$ cat src/rtl/ste_pkg.sv
// Shared types and constants for the STEbus initiator.
// State encoding, command-modifier values and the default timeout.
package ste_pkg;

  typedef enum logic [2:0] {
    ST_IDLE    = 3'd0,
    ST_ADDR    = 3'd1,
    ST_DATA    = 3'd2,
    ST_RELEASE = 3'd3,
    ST_DONE    = 3'd4
  } state_t;

  localparam logic [2:0] CM_MEM_RD = 3'b111;
  localparam logic [2:0] CM_MEM_WR = 3'b110;
  localparam logic [2:0] CM_IO_RD  = 3'b011;
  localparam logic [2:0] CM_IO_WR  = 3'b010;

  localparam int TIMEOUT_DEFAULT = 255;

  // CM2 selects memory space, CM0 selects read; CM1 is always set.
  function automatic logic [2:0] cm_encode(input logic io, input logic we);
    return {~io, 1'b1, ~we};
  endfunction

endpackage

$ cat src/rtl/ste_sync.sv
// Two-flop synchronizer for active-low bus inputs; both flops reset to
// the inactive level (1).
module ste_sync (
  input  logic clk,
  input  logic reset,
  input  logic i_d,
  output logic o_q
);

  logic r_meta;
  logic r_q;

  always_ff @(posedge clk) begin
    if (reset) begin
      r_meta <= 1'b1;
      r_q    <= 1'b1;
    end else begin
      r_meta <= i_d;
      r_q    <= r_meta;
    end
  end

  assign o_q = r_q;

endmodule

$ cat src/rtl/ste_master.sv
// STEbus initiator: converts one local byte request into a single STEbus
// memory or I/O cycle, with a timeout for absent or stuck responders.
module ste_master
  import ste_pkg::*;
#(
  parameter int ADDR_SETUP = 1,
  parameter int TIMEOUT    = TIMEOUT_DEFAULT
) (
  input  logic        clk,
  input  logic        reset,
  input  logic        req,
  input  logic        we,
  input  logic        io,
  input  logic [19:0] addr,
  input  logic [7:0]  wdata,
  output logic        busy,
  output logic        done,
  output logic        err,
  output logic [7:0]  rdata,
  output logic [19:0] ste_adr,
  output logic [2:0]  ste_cm,
  output logic        ste_adrstb_n,
  output logic        ste_datstb_n,
  output logic [7:0]  ste_d_out,
  output logic        ste_d_oe,
  input  logic [7:0]  ste_d_in,
  input  logic        ste_datack_n,
  input  logic        ste_transerr_n,
  output logic [2:0]  dbg_state
);

  localparam logic [7:0] SETUP_LAST = 8'(ADDR_SETUP - 1);
  localparam logic [7:0] TO_LAST    = 8'(TIMEOUT - 1);

  state_t      r_state;
  state_t      w_next;
  logic [7:0]  r_cnt;
  logic        r_err_pend;
  logic        r_we;
  logic [7:0]  r_rdata;
  logic [19:0] r_adr;
  logic [2:0]  r_cm;
  logic        r_adrstb_n;
  logic        r_datstb_n;
  logic [7:0]  r_d_out;
  logic        r_d_oe;
  logic        w_datack_s;
  logic        w_transerr_s;
  logic        w_set_err;

  ste_sync u_sync_datack (
    .clk   (clk),
    .reset (reset),
    .i_d   (ste_datack_n),
    .o_q   (w_datack_s)
  );

  ste_sync u_sync_transerr (
    .clk   (clk),
    .reset (reset),
    .i_d   (ste_transerr_n),
    .o_q   (w_transerr_s)
  );

  always_comb begin
    w_next    = r_state;
    w_set_err = 1'b0;
    case (r_state)
      ST_IDLE: if (req) w_next = ST_ADDR;
      ST_ADDR: if (r_cnt == SETUP_LAST) w_next = ST_DATA;
      ST_DATA: begin
        // An acknowledge wins over a lone TRANSERR*; both together is an error.
        if (!w_datack_s) begin
          w_next    = ST_RELEASE;
          w_set_err = ~w_transerr_s;
        end else if (!w_transerr_s || r_cnt == TO_LAST) begin
          w_next    = ST_RELEASE;
          w_set_err = 1'b1;
        end
      end
      ST_RELEASE: begin
        if (w_datack_s && w_transerr_s) begin
          w_next = ST_DONE;
        end else if (r_cnt == TO_LAST) begin
          w_next    = ST_DONE;
          w_set_err = 1'b1;
        end
      end
      ST_DONE: w_next = ST_IDLE;
      default: w_next = ST_IDLE;
    endcase
  end

  always_ff @(posedge clk) begin
    if (reset) begin
      r_state    <= ST_IDLE;
      r_cnt      <= 8'd0;
      r_err_pend <= 1'b0;
      r_we       <= 1'b0;
      r_rdata    <= 8'd0;
      r_adr      <= 20'd0;
      r_cm       <= 3'b000;
      r_adrstb_n <= 1'b1;
      r_datstb_n <= 1'b1;
      r_d_out    <= 8'd0;
      r_d_oe     <= 1'b0;
    end else begin
      r_state <= w_next;
      if (w_set_err) r_err_pend <= 1'b1;
      case (r_state)
        ST_IDLE: begin
          r_cnt <= 8'd0;
          if (req) begin
            r_we       <= we;
            r_adr      <= addr;
            r_cm       <= cm_encode(io, we);
            r_d_out    <= wdata;
            r_d_oe     <= we;
            r_adrstb_n <= 1'b0;
            r_err_pend <= 1'b0;
          end
        end
        ST_ADDR: begin
          if (w_next == ST_DATA) begin
            r_cnt      <= 8'd0;
            r_datstb_n <= 1'b0;
          end else begin
            r_cnt <= r_cnt + 8'd1;
          end
        end
        ST_DATA: begin
          if (w_next == ST_RELEASE) begin
            r_cnt      <= 8'd0;
            r_adrstb_n <= 1'b1;
            r_datstb_n <= 1'b1;
            r_d_oe     <= 1'b0;
            if (!w_datack_s && !r_we) r_rdata <= ste_d_in;
          end else begin
            r_cnt <= r_cnt + 8'd1;
          end
        end
        ST_RELEASE: begin
          if (w_next == ST_DONE) r_cnt <= 8'd0;
          else                   r_cnt <= r_cnt + 8'd1;
        end
        default: ;
      endcase
    end
  end

  assign busy         = (r_state != ST_IDLE);
  assign done         = (r_state == ST_DONE);
  assign err          = (r_state == ST_DONE) & r_err_pend;
  assign rdata        = r_rdata;
  assign ste_adr      = r_adr;
  assign ste_cm       = r_cm;
  assign ste_adrstb_n = r_adrstb_n;
  assign ste_datstb_n = r_datstb_n;
  assign ste_d_out    = r_d_out;
  assign ste_d_oe     = r_d_oe;
  assign dbg_state    = r_state;

endmodule

$ cat config.mk
export PLATFORM = asap7
export DESIGN_NAME = ste_master
export DESIGN_NICKNAME = d
export VERILOG_FILES = /design/src/rtl/ste_pkg.sv /design/src/rtl/ste_sync.sv /design/src/rtl/ste_master.sv
export SDC_FILE = /design/constraint.sdc
export NUM_CORES = 1
export LEC_CHECK = 0
export ABC_AREA = 1
export BUFFER_PORTS_ARGS = -buffer_cell BUFx2_ASAP7_75t_R
export CAP_MARGIN = 20
export CORE_MARGIN = 1
export CORE_UTILIZATION = 53
export CORNER = WC
export DETAILED_ROUTE_END_ITERATION = 10
export PLACE_DENSITY = 0.92
export SLEW_MARGIN = 20
export SYNTH_ARGS = -nofsm -noshare
export SYNTH_HDL_FRONTEND = slang
export SYNTH_SLANG_ARGS = --single-unit
$ cat constraint.sdc
# times in ps, capacitances in fF
create_clock -name clk -period 390 [get_ports clk]
set_clock_uncertainty 5 [all_clocks]
set_input_delay 19.5 -clock clk [delete_from_list [all_inputs] [get_ports clk]]
set_output_delay 19.5 -clock clk [all_outputs]
set_load 5 [all_outputs]
==> results of run 1 <==
[sequential cells by signal, summed over array words and instances (netlist names), 3 cells and up]
register	count
ste_adr	20
dbg_state	3
r_cnt	8
ste_cm	3
rdata	8
ste_d_out	8
[where the power goes]
part           internal, mW  switching, mW  leakage (nW)  total [mW]
Combinational        0.0496         0.0585           569       0.109
Clock                0.0870         0.0537          42.9       0.141
Sequential            0.157        0.00590           163       0.163
[final cells by class]
cell class              instances  area share
multi-input cells             174       0.321
flip-flops and latches         59       0.298
repair buffers                202       0.260
inverters                      62      0.0503
clock buffers                  15      0.0392
well taps                      62      0.0313
[worst reg2reg max path: cells and delay by family, from the launching register on]
kind / cells / stage delay (ps)
compound gates: 2 / 70
buf+inv: 2 / 84
flops: 1 / 97
simple gates: 2 / 113
[kinds of logic after synthesis]
kind of cell | after synthesis | synth area share
compound gates | 109 | 0.288
xor+xnor | 1 | 0.00403
buf+inv | 77 | 0.105
flops | 59 | 0.433
simple gates | 64 | 0.171
[through the flow]
| stage | hold slack (ps) | total power [mW] | worst slack (ps) |
|---|---|---|---|
| after floorplan | 27.7 | 0.237 | 37.2 |
| after global routing | -0.853 | 0.421 | -5.28 |
| final | 5.05 | 0.412 | 1.75 |
| after global placement | 55.9 | 0.259 | 37.7 |
| after CTS | 0.120 | 0.403 | 1.29 |
| after detailed placement | 56.0 | 0.260 | 32.0 |
[synthesized netlist by cell type, drive strengths merged]
cell	number
AND2	14
AOI21	14
AO21	8
OA211	1
DFFHQN	59
NAND2	14
OR2	6
NAND3	2
AND4	1
OA21	70
OR3	1
OAI21	16
AND3	6
BUF	15
XOR2	1
NOR2	19
NOR3	1
INV	62
[timing repair]
action,4_1_cts,5_1_grt
endpoints found under the setup margin,2,1
gates cloned,0,0
resized for setup,4,4
hold buffers,78,22
hold endpoints to repair,47,22
setup buffers,2,0
[metal layers]
| metal | wire length, um | part of all wire | vias to the layer above |
|---|---|---|---|
| M1 | - | - | 1372 |
| M2 | 344 | 0.32 | 1825 |
| M3 | 564 | 0.53 | 248 |
| M4 | 106 | 0.10 | 54 |
| M5 | 47 | 0.044 | 0 |
| M6 | 0 | 0 | 0 |
| M7 | 0 | 0 | - |
[path summary, 6_finish.rpt]
| check | slack (ps) | end | start |
|---|---|---|---|
| worst max register to register | 2 | ste_d_out[3]$_SDFFE_PP0P_ | dbg_state[2]$_SDFF_PP0_ |
| worst max-delay path | 2 | ste_d_out[3]$_SDFFE_PP0P_ | dbg_state[2]$_SDFF_PP0_ |
| worst min-delay path | 5 | rdata[7]$_SDFFE_PP0P_ | ste_d_in[7] |
| worst min register to register | 60 | u_sync_datack.o_q$_SDFF_PP1_ | u_sync_datack.r_meta$_SDFF_PP1_ |
==> metrics.txt, run 1 <==
CTS Buf Count=9; leak pwr=between 700 and 800 nW; most used cell, CP=OA21x2; Buf/Inv on CP=2; final std cell area, no fill=approximately 58 sq um; die height=10.7 um; share of the yosys chip area belonging to registers=0.433; synthesized area=~40 sq um; Detail Placement HPWL=roughly 590 um; Post-route DRC=0; Slowest-stage cell, CP=DFFHQNx1; Rows=31; Root Driver=BUFx2; Hold WC Path Type=in -> reg; core box area=between 70 and 80 sq um; hold depth=4; Total GRT Usage=0.110; vias in the first global route=around 3400; storage element area=around 17 sq um; final non-filler cell total=around 570; Mean Syn Cell Area=~0.13 sq um; io pins=91; yosys warns=1; Initial Utilization=0.553; Fill cells=250; Layout Area Growth over Synthesis=45.1%; Clock Pin Slew Worst Setup and Hold Paths=a little under 50 ps; cell taking the most area after synthesis=DFFHQNx1; instance count of the mapped netlist=a little over 300; Max clock buf depth=2; outcome=complete, no violations; M3 usage in global routing=0.258; syn nets=353; crit path cell chain=BUFx2, AND3x1, AND2x4, BUFx6f, OA21x2, OA21x2; area of the multi-input gates=18.5 sq um; worst r2r path cells=6; area fraction of the dominant cell type after synthesis=0.433; I/O Buffers=90; Synth Register Bits=slightly below 60; routing usage on M4=0.0296; Clk Latency, worst-skew pair=approximately 93 ps; Placed Area=47.8 sq um; worst vdd ir=between 2000 and 3000 uV; Final Hold Viols=0; final core area utilization=0.803; Netlist cell types=29; Fmax=around 2600 MHz; DIE WIDTH=approximately 11 um; die area=114 sq um; share of layout cells above drive strength 1=0.639; M2 Use GR=0.206; CTS tree=built; GRT Max-Usage Layer=M3; Setup CP Type=reg -> reg; crit path max fanout=19; commonest cells after routing, fill and taps aside=BUFx2 (205), OA21x2 (70), DFFHQNx1 (59); critical path depth=6; Top Family by Delay on Critical Path=simple AND/OR/NAND/NOR gates; final setup vio count=0; final RePlAce weighted congestion=between 0.5 and 0.6; CP max stage delay=97 ps; WL final=approximately 1100 um; pwr dens=roughly 7000 nW/um^2; worst slew pin tran=between 100 and 150 ps; Fin Setup TNS=0 ps; fin crit share=0.996; max_slew headroom=0.610; routed length per placed instance=1.85 um; H-tree Lvls=3; largest net degree at the start of global routing=31; CP Capture Type=flip-flop; maxcap violations=0; Post-DRT Antenna Nets=0; Antenna Cells=0; Overflow after GRT=0; synth top area cells=DFFHQNx1 (43%), OA21x2 (18%), INVx1 (6.3%); Period minus WS final=between 300 and 400 ps; critical path launch point type=flip-flop; Final Max Slew Viols=0; critical path required time=around 460 ps; total number of vias=~3500; router iterations before antenna repair=3; Critical Path AT=455 ps; total placed cells including tap cells=around 460; DR vias/cell=6.10; fin nets=approximately 550; commonest non-fill, non-tap cell in the layout=BUFx2; DR iter-0 viols=96; clk sinks=59; first-pass GRT wire length=between 1500 and 2000 um
No activity file was read; power rests on OpenSTA's default activity.
==> run 2: changes to the inputs <==
--- a/config.mk
+++ b/config.mk
@@ -8,6 +8,7 @@
 export ABC_AREA = 1
 export BUFFER_PORTS_ARGS = -buffer_cell BUFx2_ASAP7_75t_R
 export CAP_MARGIN = 20
+export CORE_ASPECT_RATIO = 1.75
 export CORE_MARGIN = 1
 export CORE_UTILIZATION = 53
 export CORNER = WC
==> metrics.txt, run 2 (synthesis gave the netlist of run 1 again) <==
outcome=complete, no violations; RSZ-0062 raised after global routing=no; WL final=between 800 and 900 um; vias in the first global route=3270; final setup vio count=0; Fin Setup TNS=0 ps; worst vdd ir=2500 uV; Flop pwr share=0.434; Logic pwr share=0.271; fin nets=between 500 and 600; final core area utilization=0.758; Hold Crit Start=req; commonest non-fill, non-tap cell in the layout=BUFx2; Critical Path Start=dbg_state[2]$_SDFF_PP0_; Max clock buf depth=2; DR iter-0 viols=17; Setup CP Type=reg -> reg; Rows=42; Final Hold Viols=0; Switch Pwr=0.112 mW; Root Driver=BUFx4; CP Capture Type=flip-flop; total number of vias=approximately 3200; io pins=91; critical path launch point type=flip-flop; Total GRT Usage=0.101; Clock Pin Slew Worst Setup and Hold Paths=~30 ps; Final Max Slew Viols=0; Initial Utilization=0.541; Overflow after GRT=0; die area=roughly 120 sq um; area of the multi-input gates=~18 sq um; DR vias/cell=approximately 5.7; Layout Area Growth over Synthesis=40.0%; CP max stage delay=about 84 ps; H-tree Lvls=3; routed length per placed instance=about 1.6 um; Antenna Cells=0; first-pass GRT wire length=between 1000 and 1500 um; number of flip-flops in the largest register=20; worst slew pin tran=about 120 ps; Slowest-stage cell, CP=DFFHQNx1; CTS Buf Count=9; critical path required time=469 ps; maxcap violations=0; fin crit share=0.960; core box area=73.5 sq um; share of layout cells above drive strength 1=0.616; internal power=roughly 0.26 mW; die height=13.5 um; Reg-to-Reg Start=dbg_state[2]$_SDFF_PP0_; final RePlAce weighted congestion=about 0.54; crit path max fanout=29; Period minus WS final=approximately 370 ps; router iterations before antenna repair=2; storage element area=17.2 sq um; DIE WIDTH=~8.5 um; leak pwr=732 nW; clk sinks=between 50 and 60; largest net degree at the start of global routing=30; Post-DRT Antenna Nets=0; pwr dens=6780 nW/um^2; switching share of power=0.296; Fmax=between 2000 and 3000 MHz; I/O Buffers=90; crit path cell chain=BUFx2, AND3x1, AND2x4, INVx2, BUFx5, OA21x2; Detail Placement HPWL=roughly 610 um; Clk Latency, worst-skew pair=slightly below 90 ps; power share of the clock group=0.295; max_slew headroom=0.620; overall power=~0.38 mW; commonest cells after routing, fill and taps aside=BUFx2 (169), OA21x2 (70), DFFHQNx1 (59); Critical Path AT=454 ps; Post-route DRC=0; Hold WC Path Type=in -> reg; CTS tree=built; Fill cells=~320
run 2: final cells by class:
cell class / instances / area share
multi-input combinational: 174 / 0.330
inverter: 62 / 0.0521
timing repair buffer: 174 / 0.232
sequential: 59 / 0.309
clock inverter: 2 / 0.00314
clock buffer: 14 / 0.0293
tap: 84 / 0.0440
run 2: layer usage:
metal	wire (um)	vias up	global-route usage	part of all wire
M7	0	-	0	0
M6	0	0	0	0
M5	48	0	0.0412	0.053
M4	80	61	0.0381	0.089
M3	491	174	0.230	0.55
M2	276	1666	0.176	0.31
M1	-	1317	-	-
run 2: worst paths after layout:
check,end,slack [ps],depth (start not counted)
setup / recovery,ste_adr[17]$_SDFFE_PP0P_,16,6
hold / removal,r_err_pend$_SDFF_PP0_,3,4
setup reg to reg,ste_adr[17]$_SDFFE_PP0P_,16,6
hold reg to reg,u_sync_transerr.o_q$_SDFF_PP1_,64,1
run 2: power by group through the flow:
stage | Clock [mW] | Combinational [mW] | Sequential (mW)
floorplan | 0 | 0.0701 | 0.167
global placement | 0 | 0.0901 | 0.168
detailed placement | 0 | 0.0913 | 0.169
CTS | 0.112 | 0.101 | 0.164
global route | 0.117 | 0.106 | 0.164
finish | 0.111 | 0.102 | 0.164
run 2: stage by stage:
stage / std cells / cell area [sq um] / hold WS [ps] / setup WS, ps
2_1_floorplan: 310 / 39.8 / 27.7 / 37.2
3_3_place_gp: 477 / 48.3 / 56.0 / 30.7
3_5_place_dp: 477 / 48.3 / 56.0 / 23.7
4_1_cts: 567 / 55.5 / 1.39 / 4.87
5_1_grt: 569 / 55.7 / 1.53 / 0.251
6_report: 569 / 55.7 / 2.51 / 15.5
run 2: what timing repair did:
action / 4_1_cts / 5_1_grt
hold endpoints to repair: 43 / 1
cloned: 0 / 0
gates resized for setup: 3 / 1
hold buffers: 73 / 1
setup endpoints to repair: 2 / 1
setup buffers: 1 / 1
run 2: worst max-delay path: cells and delay by family, from the launching register on:
kind                   cells  cell delay [ps]
buffers and inverters      3              123
AND/OR/NAND/NOR            2              105
flip-flops                 1               84
AO/OA/AOI/OAI              1               49
==> run 3: changes to the inputs <==
--- a/config.mk
+++ b/config.mk
@@ -10,10 +10,10 @@
 export CAP_MARGIN = 20
 export CORE_ASPECT_RATIO = 1.75
 export CORE_MARGIN = 1
-export CORE_UTILIZATION = 53
+export CORE_UTILIZATION = 38
 export CORNER = WC
 export DETAILED_ROUTE_END_ITERATION = 10
-export PLACE_DENSITY = 0.92
+export PLACE_DENSITY = 0.73
 export SLEW_MARGIN = 20
 export SYNTH_ARGS = -nofsm -noshare
 export SYNTH_HDL_FRONTEND = slang
==> metrics.txt, run 3 (synthesis gave the netlist of run 1 again) <==
critical path launch point type=flip-flop; clk sinks=59; max_slew headroom=0.634; CP max stage delay=approximately 84 ps; Rows=slightly below 50; total number of vias=between 3000 and 4000; Antenna Cells=0; DIE WIDTH=between 9 and 10 um; Place WS=slightly above 30 ps; worst r2r path cells=6; pwr dens=around 6500 nW/um^2; WL final=around 850 um; worst slew pin tran=approximately 120 ps; I/O Buffers=90; commonest non-fill, non-tap cell in the layout=BUFx2; first-pass GRT wire length=1390 um; routed length per placed instance=around 1.4 um; M4 WL post-DR=approximately 51 um; DR vias/cell=roughly 5.4; Fmax=about 2700 MHz; DR iter-0 viols=27; Max clock buf depth=2; io pins=a little over 90; Final Hold Viols=0; Hold EP=ste_cm[2]$_SDFFE_PP0P_; crit path max fanout=30; Post-DRT Antenna Nets=0; share of layout cells above drive strength 1=0.622; final setup vio count=0; CTS Buf Count=9; Reg-to-Reg Start=dbg_state[2]$_SDFF_PP0_; Hold Crit Start=io; H-tree Lvls=3; CP Capture Type=flip-flop; Final Max Slew Viols=0; Layout Area Growth over Synthesis=41.8%; Detail Route M3 WL=448 um; Clock Pin Slew Worst Setup and Hold Paths=between 20 and 30 ps; core box area=between 100 and 150 sq um; setup ws final=19.3 ps; Overflow after GRT=0; CTS tree=built; Clk Latency, worst-skew pair=roughly 88 ps; final non-filler cell total=between 500 and 600; Setup CP Type=reg -> reg; Initial Utilization=0.392; number of flip-flops in the largest register=20; die height=around 16 um; outcome=complete, no violations; crit path cell chain=BUFx2, AND3x1, AND2x4, INVx2, BUFx5, OA21x2; Post-route DRC=0; vias in the first global route=roughly 3200; Reg2Reg Capture Point=ste_adr[19]$_SDFFE_PP0P_; Fill cells=between 500 and 600; Fin Setup TNS=0 ps; largest net degree at the start of global routing=31; critical path required time=467 ps; hold depth=5; Root Driver=BUFx4; total placed cells including tap cells=495; maxcap violations=0; die area=151 sq um; fin nets=between 500 and 600; worst vdd ir=around 1700 uV; Top Family by Delay on Critical Path=buffers and inverters; Period minus WS final=about 370 ps; Total GRT Usage=0.0719; final RePlAce weighted congestion=between 0.5 and 0.6; router iterations before antenna repair=4; M2 wire length=roughly 300 um; commonest cells after routing, fill and taps aside=BUFx2 (176), OA21x2 (70), DFFHQNx1 (59); Hold WC Path Type=in -> reg; critical path depth=6; final core area utilization=0.556; fin crit share=0.951; Buf/Inv on CP=3; Detail Placement HPWL=just over 600 um; leak pwr=approximately 740 nW; RSZ-0062 raised after global routing=no; Critical Path AT=about 450 ps; reg-to-reg slack, setup=19 ps; Slowest-stage cell, CP=DFFHQNx1
[run 3: cell types whose count changed in the layout (fill, tap and decap cells not counted)]
cell / before / now
AND3x1: 3 / 2
BUFx2: 169 / 176
BUFx4f: 2 / 1
INVx5: 2 / 1
AND3x2: 0 / 1
[run 3: layout make-up]
type | count | area (sq um) | share of cell area
clock buffer | 13 | 1.52 | 0.0269
clock inverter | 1 | 0.0729 | 0.00129
inverter | 62 | 2.90 | 0.0514
multi-input combinational | 174 | 18.4 | 0.327
sequential | 59 | 17.2 | 0.305
tap | 98 | 2.86 | 0.0507
timing repair buffer | 181 | 13.4 | 0.238
[run 3: how the worst max path moves through the flow]
stage	slack [ps]	endpoint	from
global placement	37	ste_d_out[2]$_SDFFE_PP0P_	dbg_state[0]$_SDFF_PP0_
finish	19	ste_adr[19]$_SDFFE_PP0P_	dbg_state[2]$_SDFF_PP0_
floorplan	37	rdata[7]$_SDFFE_PP0P_	dbg_state[1]$_SDFF_PP0_
global route	2	ste_adr[19]$_SDFFE_PP0P_	dbg_state[2]$_SDFF_PP0_
detailed placement	30	ste_d_out[5]$_SDFFE_PP0P_	dbg_state[0]$_SDFF_PP0_
CTS	6	err	dbg_state[2]$_SDFF_PP0_
[run 3: stage by stage]
stage | area (sq um) | total power, mW | hold WS (ps)
2_1_floorplan | 39.8 | 0.237 | 27.7
3_3_place_gp | 49.0 | 0.260 | 55.7
5_1_grt | 56.4 | 0.380 | 3.79
6_report | 56.4 | 0.369 | 8.16
4_1_cts | 56.2 | 0.371 | 1.81
3_5_place_dp | 49.0 | 0.261 | 55.9
[run 3: repair_timing]
action	4_1_cts	5_1_grt
hold buffers	75	1
setup endpoints to repair	2	1
endpoints found under the hold margin	46	1
resized for setup	5	0
setup buffers	1	2
[run 3: layer usage]
layer / part of all wire / global-route usage
M3: 0.53 / 0.154
M2: 0.35 / 0.130
M4: 0.060 / 0.0258
M7: 0 / 0
M6: 0 / 0
M5: 0.068 / 0.0394
[run 3: worst register-to-register path, stage delays in order (launching register included)]
cell and delay [ps]:
DFFHQNx1 84, BUFx2 42, AND3x1 51, AND2x4 55
INVx2 19, BUFx5 58, OA21x2 52
[run 3: where the power goes]
group | internal (mW) | total (mW) | switching, mW | leakage, nW
logic | 0.0473 | 0.102 | 0.0544 | 547
registers | 0.158 | 0.163 | 0.00511 | 163
clock network | 0.0555 | 0.103 | 0.0479 | 27.2
